This run uses the ASAP7 PDK with modified .lib files. The gates' delay, capacitance and power values were changed, so the results differ from those of the original ASAP7. The other PDK files (.lef, .gds, wire RC) are unchanged.

### src/rtl/pcs_tx_sched.sv
// pcs_tx_sched: XGMII TX scheduler ahead of the 64b/66b encoder. It tracks the block
// phase, owns the gearbox sequence and pause, and selects MAC data or a forced idle fill.
module pcs_tx_sched #(
    parameter int DATA_WIDTH  = 32,
    parameter int CTRL_WIDTH  = DATA_WIDTH / 8,
    parameter int SEQ_MAX     = 32,
    parameter int IDLE_BLOCKS = 16
) (
    input  logic                  i_clk,
    input  logic                  i_reset,
    input  logic                  i_enable,
    input  logic                  i_link_up,
    input  logic [DATA_WIDTH-1:0] i_mac_txd,
    input  logic [CTRL_WIDTH-1:0] i_mac_txc,
    input  logic                  i_mac_valid,
    output logic                  o_mac_ready,
    output logic [DATA_WIDTH-1:0] o_xgmii_txd,
    output logic [CTRL_WIDTH-1:0] o_xgmii_txc,
    output logic                  o_xgmii_valid,
    output logic [5:0]            o_gearbox_seq,
    output logic                  o_gearbox_pause,
    output logic [1:0]            o_state,
    output logic                  o_underflow
);

    typedef enum logic [1:0] {
        ST_INIT = 2'd0,
        ST_FILL = 2'd1,
        ST_RUN  = 2'd2
    } state_t;

    localparam logic [DATA_WIDTH-1:0] IDLE_WORD     = {CTRL_WIDTH{8'h07}};
    localparam logic [DATA_WIDTH-1:0] ERROR_WORD    = {CTRL_WIDTH{8'hFE}};
    localparam logic [CTRL_WIDTH-1:0] ALL_CTRL      = '1;
    localparam logic [5:0]            SEQ_LAST      = 6'(SEQ_MAX);
    localparam logic [5:0]            SEQ_PRE_PAUSE = 6'(SEQ_MAX - 1);
    localparam logic [7:0]            FILL_TARGET   = 8'(IDLE_BLOCKS);

    logic       r_phase;
    logic [5:0] r_seq;
    logic [7:0] r_fill_cnt;
    state_t     r_state;
    logic       r_pend;
    state_t     r_pend_state;

    logic   w_pause;
    logic   w_decide;
    logic   w_land;
    logic   w_boundary_idle;
    logic   w_fill_tick;
    state_t w_next_state;

    assign w_pause  = (r_seq == SEQ_LAST);
    // Decisions are made on the lower word of a non-pause block and land on the next
    // block edge; the edge into a pause block is skipped so the switch lands after it.
    assign w_decide = !r_phase && !w_pause;
    assign w_land   = r_phase && (r_seq != SEQ_PRE_PAUSE);

    assign w_boundary_idle = w_decide && i_mac_valid &&
                             (i_mac_txc == ALL_CTRL) && (i_mac_txd == IDLE_WORD);
    assign w_fill_tick     = r_phase && !w_pause && (r_state == ST_FILL);

    // NOTE: sequential state uses non-blocking assignments so every register samples
    // the pre-edge values; blocking here would make results depend on statement order.
    always_ff @(posedge i_clk or posedge i_reset) begin
        if (i_reset) begin
            r_phase    <= 1'b0;
            r_seq      <= 6'd0;
            r_fill_cnt <= 8'd0;
        end else begin
            r_phase <= ~r_phase;
            if (r_phase) begin
                r_seq <= (r_seq == SEQ_LAST) ? 6'd0 : r_seq + 6'd1;
            end
            if (w_land && r_pend && (r_pend_state == ST_FILL)) begin
                r_fill_cnt <= 8'd0;
            end else if (w_fill_tick && (r_fill_cnt != FILL_TARGET)) begin
                r_fill_cnt <= r_fill_cnt + 8'd1;
            end
        end
    end

    always_ff @(posedge i_clk or posedge i_reset) begin
        if (i_reset) begin
            r_state      <= ST_INIT;
            r_pend       <= 1'b0;
            r_pend_state <= ST_INIT;
        end else if (w_decide && (w_next_state != r_state)) begin
            r_pend       <= 1'b1;
            r_pend_state <= w_next_state;
        end else if (w_land && r_pend) begin
            r_state <= r_pend_state;
            r_pend  <= 1'b0;
        end
    end

    // NOTE: every always_comb output gets a default first so no path infers a latch.
    always_comb begin
        w_next_state = r_state;
        unique case (r_state)
            ST_INIT: begin
                if (i_enable) w_next_state = ST_FILL;
            end
            ST_FILL: begin
                if (!i_enable) begin
                    w_next_state = ST_INIT;
                end else if (i_link_up && (r_fill_cnt == FILL_TARGET) && w_boundary_idle) begin
                    w_next_state = ST_RUN;
                end
            end
            ST_RUN: begin
                if ((!i_enable || !i_link_up) && w_boundary_idle) w_next_state = ST_FILL;
            end
            default: w_next_state = ST_INIT;
        endcase
    end

    // Reset gates the handshake outputs directly so they drop without waiting for an edge.
    always_comb begin
        o_xgmii_txd   = IDLE_WORD;
        o_xgmii_txc   = ALL_CTRL;
        o_xgmii_valid = 1'b0;
        o_mac_ready   = 1'b0;
        o_underflow   = 1'b0;
        if (!i_reset) begin
            o_xgmii_valid = !w_pause;
            o_mac_ready   = !w_pause;
            if (r_state == ST_RUN) begin
                if (!w_pause && !i_mac_valid) begin
                    o_xgmii_txd = ERROR_WORD;
                    o_xgmii_txc = ALL_CTRL;
                    o_underflow = 1'b1;
                end else begin
                    o_xgmii_txd = i_mac_txd;
                    o_xgmii_txc = i_mac_txc;
                end
            end
        end
    end

    assign o_gearbox_seq   = r_seq;
    assign o_gearbox_pause = w_pause;
    assign o_state         = r_state;

endmodule

### config.mk
export PLATFORM = asap7
export DESIGN_NAME = pcs_tx_sched
export DESIGN_NICKNAME = d
export VERILOG_FILES = /design/src/rtl/pcs_tx_sched.sv
export SDC_FILE = /design/constraint.sdc
export NUM_CORES = 1
export LEC_CHECK = 0
export ABC_AREA = 1
export BC_NLDM_LIB_FILES = /design/modified/asap7sc7p5t_AO_RVT_FF_nldm_211120.lib /design/modified/asap7sc7p5t_INVBUF_RVT_FF_nldm_220122.lib /design/modified/asap7sc7p5t_OA_RVT_FF_nldm_211120.lib /design/modified/asap7sc7p5t_SIMPLE_RVT_FF_nldm_211120.lib /design/modified/asap7sc7p5t_SEQ_RVT_FF_nldm_220123.lib
export BUFFER_PORTS_ARGS = -buffer_cell BUFx4_ASAP7_75t_R
export CAP_MARGIN = 15
export CELL_PAD_IN_SITES_DETAIL_PLACEMENT = 0
export CELL_PAD_IN_SITES_GLOBAL_PLACEMENT = 1
export CORE_UTILIZATION = 41
export CORNER = BC
export DETAILED_ROUTE_END_ITERATION = 8
export PLACE_DENSITY_LB_ADDON = 0.1
export SETUP_SLACK_MARGIN = 40.0
export SLEW_MARGIN = 20
export SYNTH_ARGS = -nofsm -noshare
export SYNTH_HDL_FRONTEND = slang
export SYNTH_SLANG_ARGS = --single-unit
### constraint.sdc
# times in ps, capacitances in fF
create_clock -name i_clk -period 290 [get_ports i_clk]
set_input_delay 58 -clock i_clk [delete_from_list [all_inputs] [get_ports i_clk]]
set_output_delay 58 -clock i_clk [all_outputs]
set_load 2 [all_outputs]
### asap7_excerpts/config.mk
# Excerpt of asap7/config.mk
# A value set with ?= is a default, which the design's own settings replace.
export DONT_USE_CELLS          = *x1p*_ASAP7* *xp*_ASAP7*
export DONT_USE_CELLS          += SDF* ICG*
export IO_PLACER_H             ?= M4
export IO_PLACER_V             ?= M5
export MIN_ROUTING_LAYER       ?= M2
export MIN_CLK_ROUTING_LAYER   ?= M4
export MAX_ROUTING_LAYER       ?= M7
### asap7_excerpts/tech.lef
# Excerpt of asap7/lef/asap7_tech_1x_201209.lef
LAYER M2
  TYPE ROUTING ;
  DIRECTION HORIZONTAL ;
  WIDTH 0.018 ;
  PITCH 0.045 0.036 ;
END M2
LAYER M3
  TYPE ROUTING ;
  DIRECTION VERTICAL ;
  PITCH 0.036 ;
  WIDTH 0.018 ;
END M3
LAYER M4
  TYPE ROUTING ;
  DIRECTION HORIZONTAL ;
  PITCH 0.048 ;
  WIDTH 0.024 ;
END M4
LAYER M5
  TYPE ROUTING ;
  DIRECTION VERTICAL ;
  PITCH 0.048 ;
  WIDTH 0.024 ;
END M5
LAYER M6
  TYPE ROUTING ;
  DIRECTION HORIZONTAL ;
  PITCH 0.064 ;
  WIDTH 0.032 ;
END M6
LAYER M7
  TYPE ROUTING ;
  DIRECTION VERTICAL ;
  PITCH 0.064 ;
  WIDTH 0.032 ;
  TYPE ROUTING ;
  DIRECTION VERTICAL ;
END M7
# Excerpt of asap7/lef/asap7sc7p5t_28_R_1x_220121a.lef
SITE asap7sc7p5t
  CLASS CORE ;
  SIZE 0.054 BY 0.270 ;
END asap7sc7p5t
### asap7_excerpts/setRC.tcl
# Excerpt of asap7/setRC.tcl
# Resistance in kohm and capacitance in fF, per um of wire. Final timing uses extracted values instead.
set_layer_rc -layer M2 -resistance 4.62311E-02 -capacitance 1.84542E-01
set_layer_rc -layer M3 -resistance 3.63251E-02 -capacitance 1.53955E-01
set_layer_rc -layer M4 -resistance 2.03083E-02 -capacitance 1.89434E-01
set_layer_rc -layer M5 -resistance 1.93005E-02 -capacitance 1.71593E-01
set_layer_rc -layer M6 -resistance 1.18619E-02 -capacitance 1.76146E-01
set_layer_rc -layer M7 -resistance 1.25311E-02 -capacitance 1.47030E-01
set_wire_rc -signal -resistance 3.23151E-02 -capacitance 1.73323E-01
set_wire_rc -clock -resistance 5.13971E-02 -capacitance 1.44549E-01
### asap7_excerpts/modified/cells.lib
/* Modified .lib (not the original ASAP7 values) */
/* An excerpt, not the whole library; the values are the modified ones that the flow read. It holds,
   for a selection of cell families, the type with the most total area after synthesis (run 1). Some
   cells of the worst setup path after synthesis (run 1) are included. Delay tables are given for
   some arcs of that path, cut to the rows and columns near its slews and loads. Where several
   tables fit an arc's edges, the slowest sets its delay; tables that set no delay on this path are
   left out. Further tables are examples, with their first few index points only. All files have the
   units and conditions of the first. Other cells, attributes and tables are omitted. */
/* /design/modified/asap7sc7p5t_AO_RVT_FF_nldm_211120.lib (modified) */
library (asap7sc7p5t_AO_RVT_FF_nldm_211120) {
  delay_model : table_lookup;
  capacitive_load_unit (1,ff);
  leakage_power_unit : "1pW";
  time_unit : "1ps";
  voltage_unit : "1V";
  input_threshold_pct_fall : 50;
  input_threshold_pct_rise : 50;
  nom_voltage : 0.77;
  output_threshold_pct_fall : 50;
  output_threshold_pct_rise : 50;
  slew_lower_threshold_pct_fall : 10;
  slew_lower_threshold_pct_rise : 10;
  slew_upper_threshold_pct_fall : 90;
  slew_upper_threshold_pct_rise : 90;
  lu_table_template (delay_template_7x7_x1) {
    variable_1 : input_net_transition;
    variable_2 : total_output_net_capacitance;
  }
  cell (AO21x1_ASAP7_75t_R) {
    area : 0.08748;
    leakage_power () {
      value : 43.468;
    }
    pin (Y) {
      direction : output;
      function : "(A1 * A2) + (B)";
      timing () {
        related_pin : "B";
        timing_sense : positive_unate;
        timing_type : combinational;
        when : "(!A1 * A2)";
        cell_rise (delay_template_7x7_x1) {
          index_1 ("5, 10, 20, 40");
          index_2 ("1.44, 2.88");
          values ( \
            "7.11229, 9.34549", \
            "7.94489, 10.1851", \
            "9.17899, 11.4416", \
            "10.8041, 13.0616" \
          );
        }
      }
    }
    pin (A1) {
      direction : input;
      capacitance : 0.489806;
      rise_capacitance : 0.489806;
      fall_capacitance : 0.483162;
    }
    pin (A2) {
      direction : input;
      capacitance : 0.500997;
      rise_capacitance : 0.500997;
      fall_capacitance : 0.500861;
    }
    pin (B) {
      direction : input;
      capacitance : 0.501226;
      rise_capacitance : 0.495186;
      fall_capacitance : 0.501226;
    }
  }
}
/* /design/modified/asap7sc7p5t_INVBUF_RVT_FF_nldm_220122.lib (modified) */
library (asap7sc7p5t_INVBUF_RVT_FF_nldm_211120) {
  lu_table_template (delay_template_7x7_x1) {
    variable_1 : input_net_transition;
    variable_2 : total_output_net_capacitance;
  }
  cell (BUFx3_ASAP7_75t_R) {
    area : 0.08748;
    pin (Y) {
      direction : output;
      function : "A";
      timing () {
        related_pin : "A";
        timing_sense : positive_unate;
        timing_type : combinational;
        cell_rise (delay_template_7x7_x1) {
          index_1 ("5, 10, 20");
          index_2 ("2.88, 5.76, 11.52, 23.04");
          values ( \
            "13.0053, 15.8451, 21.0535, 31.1305", \
            "14.482, 17.3111, 22.5121, 32.5904", \
            "17.1451, 19.9865, 25.1453, 35.227" \
          );
        }
      }
    }
    pin (A) {
      direction : input;
      capacitance : 0.52707;
      rise_capacitance : 0.526958;
      fall_capacitance : 0.52707;
    }
  }
  cell (BUFx6f_ASAP7_75t_R) {
    area : 0.1458;
    leakage_power () {
      value : 203.525;
    }
    pin (Y) {
      direction : output;
      function : "A";
    }
    pin (A) {
      direction : input;
      capacitance : 1.0132;
      rise_capacitance : 1.0132;
      fall_capacitance : 1.01051;
    }
  }
  cell (INVx1_ASAP7_75t_R) {
    area : 0.04374;
    leakage_power () {
      value : 25.7668;
    }
    pin (Y) {
      direction : output;
      function : "!A";
      timing () {
        related_pin : "A";
        timing_sense : negative_unate;
        timing_type : combinational;
        cell_rise (delay_template_7x7_x1) {
          index_1 ("5, 10");
          index_2 ("11.52, 23.04, 46.08");
          values ( \
            "22.5194, 42.7526, 83.1182", \
            "23.6306, 43.8054, 84.2304" \
          );
        }
        cell_fall (delay_template_7x7_x1) {
          index_1 ("10, 20");
          index_2 ("2.88, 5.76");
          values ( \
            "7.6177, 12.043", \
            "9.62046, 14.237" \
          );
        }
      }
    }
    pin (A) {
      direction : input;
      capacitance : 0.676879;
      rise_capacitance : 0.676841;
      fall_capacitance : 0.676879;
    }
  }
}
/* /design/modified/asap7sc7p5t_OA_RVT_FF_nldm_211120.lib (modified) */
library (asap7sc7p5t_OA_RVT_FF_nldm_211120) {
  lu_table_template (delay_template_7x7_x1) {
    variable_1 : input_net_transition;
    variable_2 : total_output_net_capacitance;
  }
  cell (OA21x2_ASAP7_75t_R) {
    area : 0.10206;
    leakage_power () {
      value : 60.3804;
    }
    pin (Y) {
      direction : output;
      function : "(A1 * B) + (A2 * B)";
      timing () {
        related_pin : "A1";
        timing_sense : positive_unate;
        timing_type : combinational;
        cell_rise (delay_template_7x7_x1) {
          index_1 ("5, 10");
          index_2 ("1.44, 2.88, 5.76");
          values ( \
            "12.3085, 14.3, 17.7112", \
            "13.4586, 15.4506, 18.8592" \
          );
        }
      }
    }
    pin (A1) {
      direction : input;
      capacitance : 0.649275;
      rise_capacitance : 0.640626;
      fall_capacitance : 0.649275;
    }
    pin (A2) {
      direction : input;
      capacitance : 0.680915;
      rise_capacitance : 0.680915;
      fall_capacitance : 0.680842;
    }
    pin (B) {
      direction : input;
      capacitance : 0.668137;
      rise_capacitance : 0.668137;
      fall_capacitance : 0.660715;
    }
  }
}
/* /design/modified/asap7sc7p5t_SIMPLE_RVT_FF_nldm_211120.lib (modified) */
library (asap7sc7p5t_SIMPLE_RVT_FF_nldm_250407) {
  lu_table_template (delay_template_7x7) {
    variable_1 : input_net_transition;
    variable_2 : total_output_net_capacitance;
  }
  power_lut_template (power_template_7x7) {
    variable_1 : input_transition_time;
    variable_2 : total_output_net_capacitance;
  }
  cell (AND2x4_ASAP7_75t_R) {
    area : 0.1458;
    cell_leakage_power : 157.193;
    leakage_power () {
      value : 157.193;
    }
    pin (Y) {
      direction : output;
      function : "(A * B)";
    }
    pin (A) {
      direction : input;
      capacitance : 0.959047;
      rise_capacitance : 0.959047;
      fall_capacitance : 0.939828;
    }
    pin (B) {
      direction : input;
      capacitance : 0.924205;
      rise_capacitance : 0.922564;
      fall_capacitance : 0.924205;
    }
  }
  cell (AND3x1_ASAP7_75t_R) {
    area : 0.08748;
    pin (Y) {
      direction : output;
      function : "(A * B * C)";
      timing () {
        related_pin : "B";
        timing_sense : positive_unate;
        timing_type : combinational;
        cell_rise (delay_template_7x7) {
          index_1 ("20, 40, 80, 160");
          index_2 ("0.72, 1.44, 2.88");
          values ( \
            "18.6003, 21.0812, 25.3203", \
            "21.1655, 23.7133, 28.0494", \
            "24.9209, 27.5192, 31.8943", \
            "30.1839, 32.9511, 37.504" \
          );
        }
      }
    }
    pin (A) {
      direction : input;
      capacitance : 0.555324;
      rise_capacitance : 0.554559;
      fall_capacitance : 0.555324;
    }
    pin (B) {
      direction : input;
      capacitance : 0.52058;
      rise_capacitance : 0.52058;
      fall_capacitance : 0.511085;
    }
    pin (C) {
      direction : input;
      capacitance : 0.548604;
      rise_capacitance : 0.548604;
      fall_capacitance : 0.538456;
    }
  }
  cell (NAND2x1_ASAP7_75t_R) {
    area : 0.08748;
    cell_leakage_power : 41.623;
    leakage_power () {
      value : 41.623;
    }
    pin (Y) {
      direction : output;
      function : "(!A) + (!B)";
      timing () {
        related_pin : "A";
        timing_sense : negative_unate;
        timing_type : combinational;
        cell_rise (delay_template_7x7) {
          index_1 ("5, 10");
          index_2 ("0.72, 1.44, 2.88");
          values ( \
            "4.88561, 6.14704, 8.59906", \
            "5.91821, 7.18717, 9.65588" \
          );
        }
      }
      internal_power () {
        related_pin : "B";
        rise_power (power_template_7x7) {
          index_1 ("5, 10, 20");
          index_2 ("0.72, 1.44, 2.88");
          values ( \
            "0.284891, 0.311478, 0.335805", \
            "0.259838, 0.282905, 0.309735", \
            "0.25098, 0.26478, 0.283293" \
          );
        }
      }
    }
    pin (A) {
      direction : input;
      capacitance : 1.19767;
      rise_capacitance : 1.19767;
      fall_capacitance : 1.16029;
    }
    pin (B) {
      direction : input;
      capacitance : 1.19941;
      rise_capacitance : 1.19762;
      fall_capacitance : 1.19941;
    }
  }
  cell (NOR2x1_ASAP7_75t_R) {
    area : 0.08748;
    cell_leakage_power : 38.5332;
    leakage_power () {
      value : 38.5332;
    }
    pin (Y) {
      direction : output;
      function : "(!A * !B)";
      timing () {
        related_pin : "A";
        timing_sense : negative_unate;
        timing_type : combinational;
        cell_rise (delay_template_7x7) {
          index_1 ("10, 20");
          index_2 ("1.44, 2.88");
          values ( \
            "9.06264, 12.4437", \
            "10.8336, 14.5904" \
          );
        }
      }
      internal_power () {
        related_pin : "B";
        rise_power (power_template_7x7) {
          index_1 ("5, 10, 20");
          index_2 ("0.72, 1.44, 2.88");
          values ( \
            "0.530327, 0.542583, 0.55244", \
            "0.516701, 0.526865, 0.540259", \
            "0.514293, 0.51945, 0.527992" \
          );
        }
      }
    }
    pin (A) {
      direction : input;
      capacitance : 0.893341;
      rise_capacitance : 0.863255;
      fall_capacitance : 0.893341;
    }
    pin (B) {
      direction : input;
      capacitance : 0.905436;
      rise_capacitance : 0.905436;
      fall_capacitance : 0.903829;
    }
  }
  cell (OR4x1_ASAP7_75t_R) {
    area : 0.10206;
    cell_leakage_power : 42.3399;
    leakage_power () {
      value : 42.3399;
    }
    pin (Y) {
      direction : output;
      function : "(A) + (B) + (C) + (D)";
      timing () {
        related_pin : "A";
        timing_sense : positive_unate;
        timing_type : combinational;
        cell_rise (delay_template_7x7) {
          index_1 ("5, 10, 20");
          index_2 ("0.72, 1.44");
          values ( \
            "6.14215, 7.41034", \
            "7.01976, 8.28947", \
            "8.22951, 9.52454" \
          );
        }
      }
    }
    pin (A) {
      direction : input;
      capacitance : 0.742331;
      rise_capacitance : 0.742331;
      fall_capacitance : 0.740579;
    }
    pin (B) {
      direction : input;
      capacitance : 0.693419;
      rise_capacitance : 0.680423;
      fall_capacitance : 0.693419;
    }
    pin (C) {
      direction : input;
      capacitance : 0.691937;
      rise_capacitance : 0.677623;
      fall_capacitance : 0.691937;
    }
    pin (D) {
      direction : input;
      capacitance : 0.712401;
      rise_capacitance : 0.696837;
      fall_capacitance : 0.712401;
    }
  }
  cell (TIEHIx1_ASAP7_75t_R) {
    area : 0.04374;
    cell_leakage_power : 0.89944;
    leakage_power () {
      value : 0.89944;
    }
    pin (H) {
      direction : output;
      function : "1";
    }
  }
  cell (XOR2x2_ASAP7_75t_R) {
    area : 0.16038;
    cell_leakage_power : 175.069;
    leakage_power () {
      value : 175.069;
    }
    pin (Y) {
      direction : output;
      function : "(A * !B) + (!A * B)";
      timing () {
        related_pin : "A";
        timing_sense : non_unate;
        timing_type : combinational;
        cell_rise (delay_template_7x7) {
          index_1 ("5, 10");
          index_2 ("1.44, 2.88");
          values ( \
            "18.542, 20.6172", \
            "19.7198, 21.7983" \
          );
        }
      }
    }
    pin (A) {
      direction : input;
      capacitance : 0.965951;
      rise_capacitance : 0.891157;
      fall_capacitance : 0.965951;
    }
    pin (B) {
      direction : input;
      capacitance : 1.04929;
      rise_capacitance : 1.04929;
      fall_capacitance : 1.04294;
    }
  }
}
/* /design/modified/asap7sc7p5t_SEQ_RVT_FF_nldm_220123.lib (modified) */
library (asap7sc7p5t_SEQ_RVT_FF_nldm_220123) {
  lu_table_template (delay_template_7x7) {
    variable_1 : input_net_transition;
    variable_2 : total_output_net_capacitance;
  }
  power_lut_template (passive_power_template_7x1) {
    variable_1 : input_transition_time;
  }
  cell (DFFASRHQNx1_ASAP7_75t_R) {
    area : 0.37908;
    leakage_power () {
      value : 99.1489;
    }
    pin (QN) {
      direction : output;
      function : "IQN";
      timing () {
        related_pin : "CLK";
        timing_sense : non_unate;
        timing_type : rising_edge;
        cell_rise (delay_template_7x7) {
          index_1 ("5, 10");
          index_2 ("0.72, 1.44, 2.88");
          values ( \
            "25.8607, 28.3331, 32.4138", \
            "26.9213, 29.4007, 33.4834" \
          );
        }
      }
    }
    pin (CLK) {
      direction : input;
      capacitance : 0.543404;
      rise_capacitance : 0.543404;
      fall_capacitance : 0.543195;
      internal_power () {
        when : "(!D * !RESETN * !SETN * !QN)";
        rise_power (passive_power_template_7x1) {
          index_1 ("5, 10");
          values ( \
            "0.31443, 0.30988" \
          );
        }
      }
    }
    pin (D) {
      direction : input;
      capacitance : 0.673303;
      rise_capacitance : 0.673303;
      fall_capacitance : 0.670152;
    }
    pin (RESETN) {
      direction : input;
      capacitance : 0.867142;
      rise_capacitance : 0.867142;
      fall_capacitance : 0.864327;
    }
    pin (SETN) {
      direction : input;
      capacitance : 1.25762;
      rise_capacitance : 1.25508;
      fall_capacitance : 1.25762;
    }
    ff (IQN,IQNN) {
      clear : "!SETN";
      clocked_on : "CLK";
      next_state : "!D";
      preset : "!RESETN";
    }
  }
}
# results with the modified .lib
### Word level (Yosys, flattened, before mapping)

Cells that the tools add are included.
W data, S select, Z words.

* flip-flop bits (word level): 20
* bits in latches: 0
* bits in writable memories: 0
* word-level logic and storage cells: 65
* memories kept: 0
* bits in read-only memories: 0
* output and inout port bits: 48

* shift-type cells: 0
* div/mod/pow operators: 0
* multiply operators: 0
* multiplexer cells: 20
* reductions and logical operators: 25
* bitwise logic cells: 2
* $lt $le $gt $ge: 0
* add/sub/neg operators: 2
* equal/unequal tests: 10

Operators with widths (number)
* $mux W32: 3
* $eq A32 B27 Y1 const B: 1
* $mux W8: 2
* $logic_and A1 B1 Y1: 15
* $mux W4: 3
* $add A8 B1 Y8 const B: 1
* $eq A8 B5 Y1 const B: 1
* $mux W2: 4
* $ne A8 B5 Y1 const B: 1
* $add A6 B1 Y6 const B: 1
* $eq A6 B6 Y1 const B: 1
* $mux W1: 6
* $mux W6: 1
* $ne A6 B5 Y1 const B: 1
* $pmux W2 S3: 1
* $logic_not A1 Y1: 5
* $eq A2 B1 Y1 const B: 2
* $eq A4 B4 Y1 const B: 1
* $reduce_bool A2 Y1: 2
* $eq A2 B2 Y1 const B: 1
* $logic_not A2 Y1: 1
* $ne A2 B2 Y1: 1
* $not A1 Y1: 2
* $reduce_and A2 Y1: 1
* $logic_or A1 B1 Y1: 1

### Depth between registers and ports, before layout

Gate-level depths: netlist (run 1).

* depth in word-level cells: 14
* gate-level depth with buffers: 12

### Worst setup path after synthesis (run 1)

Ideal clock, no wire load.

* path type: input port to output port
* from: in i_reset
* to: out o_xgmii_txd[11]
* setup slack: 66.2 ps
* buffers on the path: 1
* stages on the path: 6
* arrival: 165.8 ps
* cell sequence: INVx1 AND3x1 INVx1 NOR2x1 BUFx3 AO21x1

* word-level cells in the longest chain between the ends: 1

RTL lines
* from (decl): RTL line 10 `input logic i_reset,`
* $mux W32: RTL line 125 `if (!i_reset) begin`
* to (decl): RTL line 17 `output logic [DATA_WIDTH-1:0] o_xgmii_txd,`

No other way between the ends.

### Worst setup path in the final report (run 1)

* from: in i_reset
* to: out o_xgmii_txd[18]

Same word-level chain as after synthesis.

### The excerpt's cells in the synthesized netlist (run 1)

Instances and area
* DFFASRHQNx1: number 20, area 7.582 um^2
* NAND2x1: number 47, area 4.112 um^2
* NOR2x1: number 42, area 3.674 um^2
* AO21x1: number 35, area 3.062 um^2
* INVx1: number 43, area 1.881 um^2
* BUFx6f: number 7, area 1.021 um^2
* OR4x1: number 6, area 0.612 um^2
* XOR2x2: number 3, area 0.481 um^2
* AND2x4: number 3, area 0.437 um^2
* AND3x1: number 5, area 0.437 um^2
* BUFx3: number 5, area 0.437 um^2
* OA21x2: number 3, area 0.306 um^2
* TIEHIx1: number 1, area 0.044 um^2
* types not in the excerpt (19): number 62, area 7.028 um^2
* total: number 282, area 31.114 um^2

### Worst setup path after synthesis (run 1), arc by arc

Ideal clock, no wire load.

* path type: input port to output port
* arrival at the input port: 58.0 ps

Arcs
* INVx1: arc A -> Y, edges fall -> rise, input transition 0.0 ps, load capacitance 17.86 fF, arc delay 32.6 ps
* AND3x1: arc B -> Y, edges rise -> rise, input transition 71.8 ps, load capacitance 2.04 fF, arc delay 28.6 ps
* INVx1: arc A -> Y, edges rise -> fall, input transition 16.9 ps, load capacitance 2.90 fF, arc delay 9.0 ps
* NOR2x1: arc A -> Y, edges fall -> rise, input transition 11.8 ps, load capacitance 1.55 fF, arc delay 9.6 ps
* BUFx3: arc A -> Y, edges rise -> rise, input transition 12.1 ps, load capacitance 6.46 fF, arc delay 18.5 ps
* AO21x1: arc B -> Y, edges rise -> rise, input transition 15.7 ps, load capacitance 2.00 fF, arc delay 9.5 ps

* arrival: 165.8 ps
* required time: 232.0 ps
* setup slack: 66.2 ps

# results with the modified .lib
==> reports/metrics.yaml, run 1 <==
outcome:
  outcome: "finished clean"
worst_setup_path:
  cp.arrival_ps: 178
  crit_type: "in -> out"
  path_max_fanout: 21
  r2r_end: "r_fill_cnt[6]"
  cp-end-kind: "output port"
  crit_required_ps: 232
  cp-start-kind: "input pin"
  reg2reg_slack_ps: 150
  r2r_start: "o_gearbox_seq[0]"
  r2r_cells: 10
sta:
  maxSlewViolCount: 0
  tightest_slew_ps: 47.2
  skew_ps: 3.01
  setup-tns-final_ps: 0
  relSlewSlack_pct: 85.2
  hold_slack_ps: 27.8
  fmax_mhz: 4240
  setup_viol: 0
  rsz0062_at_grt: "false"
  timing.final.hold_violations: 0
  finalCritPeriodShare_pct: 81.4
  period_minus_slack_ps: 236
detailed_routing:
  vias_per_cell: 5.76
  num_vias: 2565
  drc: 0
  wl_per_cell_microns: 1.57
  drt_pass1_iterations: 2
  routed_wl_microns: 697
  postRouteAntennaNets: 0
  first_iter_violations: 9
power_and_ir_drop:
  p_leak_nw: 19.9
  power_mw: 0.367
  p_per_area_nw_per_um2: 8730
  ir_drop_uv: 2550
final_layout:
  nFillCells: 429
  drive_gt1_share_pct: 35.2
  fin_cells: 445
  syn2layout_area_growth_pct: 35.2
  final_util_pct: 58.2
  final_common_cell: "BUFx4"
  antenna_cells: 0
  final_cell_mix: "BUFx4, NAND2x1, INVx1, NOR2x1, AO21x1"
  finalNetCount: 425
worst_hold_path:
  hold_path.class: "reg -> reg"
  hp-start: "r_pend_state[1]"
  hold_path_depth: 1
  hold_path_end: "r_pend_state[1]"
clocking:
  clk_latency_ps: 34
  clock-root-buffer: "BUFx2"
  postCtsHoldBufs: 0
  numCtsBuffers: 3
  cts_tree: "done"
  ctsLongestPathBuffers: 2
  htreeDepth: 1
  clkSlewWorstSetupHoldPaths_ps: 27
  cts.sinks: 20
logic_synthesis:
  ys_ff_latch: 20
  synth-seq-area-share_pct: 24.4
  synth_cell_type_count: 32
  avgSynthCellArea_sq_um: 0.110
  yosysWarningCount: 1
  netlist_instances: 282
  synth_area_sq_um: 31.1
  ys.flop_type: "DFFASRHQNx1"
  synthArstFlopShare_pct: 100
run:
  maxCapViolCount: 0
floorplan:
  design.die.area_sq_um: 115
  fp.dieH_microns: 10.7
  core_area_sq_um: 72.3
  fp.dieW_microns: 10.7
  ioPinCount: 89
  start_util_pct: 43.0
  rows: 31
place:
  placement.io_buffers: 88
  dp.cells: 438
  routabilityCongestion: 0.537
  dp_hpwl_microns: 597
global_routing:
  grt-ovfl-total: 0
  grt_start_max_net_pins: 22
  grt_usage_pct: 7.56
  grt_pass1_vias: 2465
  grt_pass1_wl_mm: 1.12
Yosys cell counts, drive strengths merged, types with 2 or more instances:
cell type	number	area [sq um]
XOR2	4	0.656
OR2	2	0.175
BUF	15	1.68
AND2	6	0.700
NOR2	46	4.26
DFFASRHQN	20	7.58
OR4	6	0.612
OR3	2	0.175
AOI21	12	1.40
NAND2	51	4.69
AO21	35	3.06
OAI21	2	0.233
NAND3	6	0.962
INV	56	2.76
AND3	6	0.539
OR5	5	0.583
OA21	3	0.306
power by group:
group | internal [mW] | switching (mW) | total, mW
registers | 0.0872 | 0.0181 | 0.105
clock network | 0.0479 | 0.0341 | 0.0821
logic | 0.0809 | 0.0991 | 0.180
critical path, cell delays in order:
cell and delay [ps]:
BUFx4 16, INVx1 5, AND3x1 18, BUFx3 22, AND2x4 27, NAND2x1 5, BUFx4 18
registers in the layout (all words and copies together), names as in the netlist:
signal,count
r_fill_cnt,8
r_pend_state,2
r_phase,1
r_pend,1
o_state,2
o_gearbox_seq,6
worst max-delay path by stage:
stage                           startpoint              end  slack (ps)  cells after the start
after floorplan                    i_reset  o_xgmii_txd[11]          66                      6
after global placement             i_reset   o_xgmii_txc[1]          45                      7
after detailed placement           i_reset  o_xgmii_txd[18]          44                      7
after CTS                 o_gearbox_seq[0]      o_underflow          48                      5
after global routing            o_state[1]  o_xgmii_txd[18]          47                      6
final                              i_reset  o_xgmii_txd[18]          54                      7
metrics by stage:
stage	worst slack (ps)	instance area, sq um
finish	54.0	42.1
detailed placement	44.1	41.2
CTS	47.7	41.7
floorplan	66.2	31.9
global placement	45.2	41.2
global route	47.1	42.1
metal layers:
layer,track usage (%),wire length [microns],up-vias
M1,-,-,1051
M2,17.9,293,1326
M3,13.9,302,140
M4,1.91,58,48
M5,3.23,43,0
M6,0,0,0
M7,0,0,-
what timing repair did:
action / 4_1_cts / 5_1_grt
hold endpoints to repair: 0 / 0
pin swaps: 0 / 0
gates resized for setup: 1 / 1
endpoints found under the setup margin: 12 / 8
setup buffers: 0 / 3
cells by family after synthesis:
| group | synth area share [%] |
|---|---|
| other cells | 0.141 |
| compound gates | 17.8 |
| xor+xnor | 2.67 |
| flops | 24.4 |
| simple gates | 40.8 |
| buf+inv | 14.2 |
final cells by class:
class                   instances  area (sq um)  area share, %
tie cells                      20         0.875           2.08
inverters                      56          2.76           6.55
multi-input cells             190          19.2           45.6
flip-flops and latches         20          7.58           18.0
clock buffers                   4         0.452           1.07
well taps                      62          1.81           4.30
repair buffers                 93          9.42           22.4
(Power assumes the default switching activity.)
==> run 2, diff against run 1 <==
Settings changed: ABC_AREA 1 to 0, CORE_UTILIZATION 41 to 36.
Clock period 290 ps to 240 ps, I/O delays scaled along.
# results with the modified .lib
==> reports/metrics.yaml, run 2 <==
sta:
  fmax_mhz: 4970
  hold_slack_ps: 31.0
  setup-tns-final_ps: 0
  relSlewSlack_pct: 81.9
  rsz0062_at_grt: "true"
  tightest_slew_ps: 58.0
  maxSlewViolCount: 0
  setup_viol: 0
  period_minus_slack_ps: 201
  finalCritPeriodShare_pct: 83.9
  timing.final.hold_violations: 0
  skew_ps: 2.93
clocking:
  clock-root-buffer: "BUFx2"
  clk_latency_ps: 33
  ctsLongestPathBuffers: 2
  numCtsBuffers: 3
  htreeDepth: 1
  cts.sinks: 20
  postCtsHoldBufs: 0
  cts_tree: "done"
  clkSlewWorstSetupHoldPaths_ps: 26
power_and_ir_drop:
  p_int_mw: 0.417
  p_clk_share_pct: 15.3
  power_mw: 0.637
  seqPwrFrac_pct: 22.8
  p_per_area_nw_per_um2: 17200
  switchingPower_mw: 0.220
  p_leak_nw: 19.3
  ir_drop_uv: 3860
  swShare_pct: 34.5
  pwr-share-comb_pct: 61.8
final_layout:
  regMostFlops: "r_fill_cnt"
  final_cell_mix: "BUFx4, INVx1, AO21x1, BUFx6f"
  largest_reg_flops: 8
  antenna_cells: 0
  finalNetCount: 347
  syn2layout_area_growth_pct: 54.5
  drive_gt1_share_pct: 51.8
  final_common_cell: "BUFx4"
logic_synthesis:
  yosysWarningCount: 1
  synth_fa_ha_area_share_pct: 0
  synthXorXnorAreaFrac_pct: 3.34
  synth-simple-area-share_pct: 35.9
  avgSynthCellArea_sq_um: 0.124
  synth_area_sq_um: 24.0
  synth_cell_type_count: 34
  ys_ff_latch: 20
  synthArstFlopShare_pct: 100
  synth_most_common_cell: "INVx1"
  synth.top_cells.by_count: "INVx1, AO21x1, DFFASRHQNx1, OR2x2, AND4x1"
  netlist_instances: 194
  synth-seq-area-share_pct: 31.6
  synthTopCellsByArea: "DFFASRHQNx1, AO21x1, OR2x2"
  synth_compound_area_share_pct: 19.1
  synth_comb_area_leader: "simple AND/OR/NAND/NOR gates"
  yosys.area.top_type: "DFFASRHQNx1"
  synth_top_area_share_pct: 31.6
  ys.flop_type: "DFFASRHQNx1"
worst_setup_path:
  reg2reg_slack_ps: 64
  r2r_start: "r_fill_cnt[2]"
  r2r_end: "r_fill_cnt[7]"
  cp-end-kind: "output port"
  crit_required_ps: 192
  cp.arrival_ps: 153
  crit_type: "reg -> out"
  r2r_cells: 6
  path_max_fanout: 8
  cp-start-kind: "flop"
floorplan:
  core_area_sq_um: 63.4
  design.die.area_sq_um: 103
  fp.dieW_microns: 10.2
  rows: 29
  fp.dieH_microns: 10.2
  start_util_pct: 37.8
  ioPinCount: 89
place:
  dp_hpwl_microns: 515
  placement.io_buffers: 88
  routabilityCongestion: 0.535
global_routing:
  grt-ovfl-total: 0
  grt_pass1_vias: 2173
  grt_start_max_net_pins: 22
  grt_usage_pct: 7.76
  grt_pass1_wl_mm: 1.02
outcome:
  outcome: "finished clean"
detailed_routing:
  drc: 0
  routed_wl_microns: 651
  drt_pass1_iterations: 2
  first_iter_violations: 29
  vias_per_cell: 6.18
  num_vias: 2242
  wl_per_cell_microns: 1.79
  postRouteAntennaNets: 0
run:
  maxCapViolCount: 0
worst_hold_path:
  hold_path_depth: 2
  hold_path.class: "reg -> reg"
  hold_path_end: "r_pend"
  hp-start: "r_pend"
## run 2: cell types whose count changed in the layout (fill, tap and decap cells not counted), sizes merged, moves of 6 or more
cell / change
AND4: +15
OA21: +6
AND5: +7
AO21: -10
OR2: +14
NAND2: -43
AOI21: -11
NOR2: -41
OR3: +6
INV: -23
## run 2: area by class of cell
cell class                      count  area (sq um)
Multi-Input combinational cell    131          14.0
Sequential cell                    20          7.58
Tie cell                           20         0.875
Tap cell                           58          1.69
Timing Repair inverter              3         0.219
Clock buffer                        4         0.452
Fill cell                         389          26.4
Inverter                           30          1.40
Timing Repair Buffer               97          10.8
## run 2: worst max-delay path by stage
stage	slack, ps	start	end
6_report	39	o_gearbox_seq[3]	o_xgmii_txd[12]
5_1_grt	32	o_gearbox_seq[3]	o_xgmii_txd[4]
4_1_cts	34	o_gearbox_seq[0]	o_xgmii_txd[14]
3_5_place_dp	32	i_reset	o_underflow
3_3_place_gp	33	i_reset	o_underflow
2_1_floorplan	49	i_mac_txd[24]	r_pend
## run 2: critical path, stage by stage (launching register included)
cell and delay (ps):
DFFASRHQNx1 32, AND4x2 29, NAND3x2 7, INVx3 4, OR3x2 16, INVx3 7
AO21x1 10, BUFx6f 11
## run 2: routing by layer
metal  routed length [microns]  vias up  global-route usage [%]
M5                          47        0                    2.81
M1                           -      873                       -
M7                           0        -                       0
M3                         288      137                    14.3
M2                         251     1177                    17.5
M4                          64       55                    3.46
M6                           0        0                       0
## run 2: kinds of logic (layout without fill, tap and decap cells)
group | count (synthesis) | count (layout)
buffers and inverters | 42 | 134
flip-flops | 20 | 20
XOR/XNOR | 5 | 5
AND/OR/NAND/NOR | 81 | 81
AO/OA/AOI/OAI | 45 | 45
other | 1 | 20
## run 2: timing repair
item                       in CTS  in global routing
resized for setup              56                  4
setup endpoints to repair      37                 39
cloned                          3                  0
setup buffers                   6                  1
pin swaps                       3                  4
hold endpoints to repair        0                  0
## run 2: stage by stage
| stage | setup slack, ps | area, sq um | std cells | utilization [%] |
|---|---|---|---|---|
| 4_1_cts | 34.5 | 36.9 | 362 | 58.1 |
| 2_1_floorplan | 48.7 | 24.8 | 213 | - |
| 5_1_grt | 31.7 | 37.0 | 363 | 58.4 |
| 6_report | 38.7 | 37.0 | 363 | 58.4 |
| 3_3_place_gp | 33.2 | 34.6 | 349 | 54.6 |
| 3_5_place_dp | 32.0 | 34.6 | 349 | 54.6 |
## run 2: power groups by stage
stage          logic (mW)  registers [mW]  clock network [mW]
2_1_floorplan       0.230           0.137                   0
3_3_place_gp        0.354           0.148                   0
3_5_place_dp        0.354           0.148                   0
4_1_cts             0.392           0.145              0.0996
5_1_grt             0.409           0.147               0.103
6_report            0.394           0.145              0.0977
==> run 3, diff against run 2 <==
Clock period 240 ps to 190 ps, I/O delays scaled along.
# results with the modified .lib
==> reports/metrics.yaml, run 3 (synthesized netlist as in run 2, its figures left out) <==
sta:
  rsz0062_at_grt: "true"
  finalWorstSetupSlack_ps: -0.396
  fmax_mhz: 5250
  relSlewSlack_pct: 84.3
  maxSlewViolCount: 0
  tightest_slew_ps: 50.3
  skew_ps: 3.44
  period_minus_slack_ps: 190
  timing.final.hold_violations: 0
  finalCritPeriodShare_pct: 100
  setup_viol: 5
worst_setup_path:
  cp.arrival_ps: 152
  path_max_fanout: 8
  cp-start-kind: "flop"
  reg2reg_slack_ps: 18
  r2r_start: "o_gearbox_seq[3]"
  r2r_end: "r_fill_cnt[7]"
  setup.worst_path.start: "o_gearbox_seq[3]"
  crit_required_ps: 152
  crit_type: "reg -> out"
  r2r_cells: 9
  cp-end-kind: "output port"
place:
  dp_hpwl_microns: 547
  routabilityCongestion: 0.545
  placement.io_buffers: 88
detailed_routing:
  first_iter_violations: 40
  num_vias: 2279
  dr_wl_m4_microns: 63
  drt_pass1_iterations: 3
  m3WireLength_microns: 318
  routed_wl_microns: 684
  vias_per_cell: 6.05
  drc: 0
  postRouteAntennaNets: 0
  wl_m2_microns: 265
  wl_per_cell_microns: 1.81
floorplan:
  ioPinCount: 89
  start_util_pct: 37.8
  fp.dieW_microns: 10.2
  core_area_sq_um: 63.4
  fp.dieH_microns: 10.2
  design.die.area_sq_um: 103
  rows: 29
clocking:
  htreeDepth: 1
  postCtsHoldBufs: 0
  clkSlewWorstSetupHoldPaths_ps: 26
  ctsLongestPathBuffers: 2
  clock-root-buffer: "BUFx2"
  clk_latency_ps: 34
  cts_tree: "done"
  cts.sinks: 20
  numCtsBuffers: 3
power_and_ir_drop:
  p_leak_nw: 22.3
  ir_drop_uv: 5590
  p_per_area_nw_per_um2: 22100
  power_mw: 0.866
outcome:
  outcome: "complete, but fails checks"
  failed_checks: "negative setup slack"
global_routing:
  grt_start_max_net_pins: 21
  grt_pass1_wl_mm: 1.04
  grt-ovfl-total: 0
  grt_usage_pct: 7.98
  grt_pass1_vias: 2147
run:
  maxCapViolCount: 0
final_layout:
  final_common_cell: "BUFx4"
  multi_input_area_sq_um: 14.1
  largest_reg_flops: 8
  syn2layout_area_growth_pct: 63.7
  drive_gt1_share_pct: 55.2
  nFillCells: 364
  regMostFlops: "r_fill_cnt"
  final_cell_mix: "BUFx4, BUFx6f, INVx1, AO21x1"
  seq_area_sq_um: 7.58
  finalNetCount: 361
  final_util_pct: 61.9
  antenna_cells: 0
worst_hold_path:
  hp-start: "r_pend"
  hold_path.class: "reg -> reg"
  hold_path_depth: 2
  hold_path_end: "r_pend"
-- run 3: per-stage QoR --
| stage | hold WS (ps) | cells | setup WS [ps] | setup TNS, ps | instance area (sq um) |
|---|---|---|---|---|---|
| detailed placement | 30.5 | 355 | 7.84 | 0 | 35.2 |
| global placement | 30.0 | 355 | 7.67 | 0 | 35.2 |
| CTS | 31.2 | 375 | -0.531 | -2.00 | 38.9 |
| floorplan | 19.4 | 213 | 15.1 | 0 | 25.1 |
| finish | 30.9 | 377 | -0.396 | -1.35 | 39.3 |
| global route | 32.3 | 377 | -6.06 | -115 | 39.3 |
-- run 3: report_power, final --
part           total, mW  switching [mW]  internal, mW
Combinational      0.570           0.215         0.355
Clock              0.125          0.0515        0.0731
Sequential         0.171          0.0219         0.149
-- run 3: worst max-delay path by stage --
stage | endpoint | slack [ps] | cells after the start
2_1_floorplan | r_pend | 15 | 7
3_5_place_dp | r_pend_state[1] | 8 | 7
4_1_cts | o_xgmii_txd[5] | -0.5 | 7
3_3_place_gp | r_pend_state[1] | 8 | 7
5_1_grt | o_xgmii_txd[6] | -6 | 7
6_report | o_xgmii_txd[5] | -0.4 | 7
-- run 3: layout make-up --
class	instances	area share [%]
tie	20	2.23
inverter	30	3.64
timing repair buffer	111	32.9
sequential	20	19.3
tap	58	4.31
clock buffer	4	1.15
multi-input combinational	131	36.0
timing repair inverter	3	0.520
-- run 3: repair_timing --
action | 4_1_cts | 5_1_grt
pin swaps | 7 | 8
gates resized for setup | 84 | 6
setup buffers | 13 | 2
endpoints found under the setup margin | 49 | 49
gates cloned | 3 | 0
-- run 3: routing by layer --
| metal | part of all wire, % | vias up | track usage, % |
|---|---|---|---|
| M2 | 39 | 1195 | 18.2 |
| M3 | 46 | 133 | 15.6 |
| M1 | - | 900 | - |
| M6 | 0 | 0 | 0 |
| M4 | 9.2 | 51 | 2.10 |
| M7 | 0 | - | 0 |
| M5 | 5.4 | 0 | 2.98 |
-- run 3: worst max-delay path: stages, from the launching register on --
cell and delay (ps):
DFFASRHQNx1 33, AND4x2 28, NAND3x2 7, INVx3 4, OR3x2 15, INVx2 7
AO21x1 10, BUFx6f 11
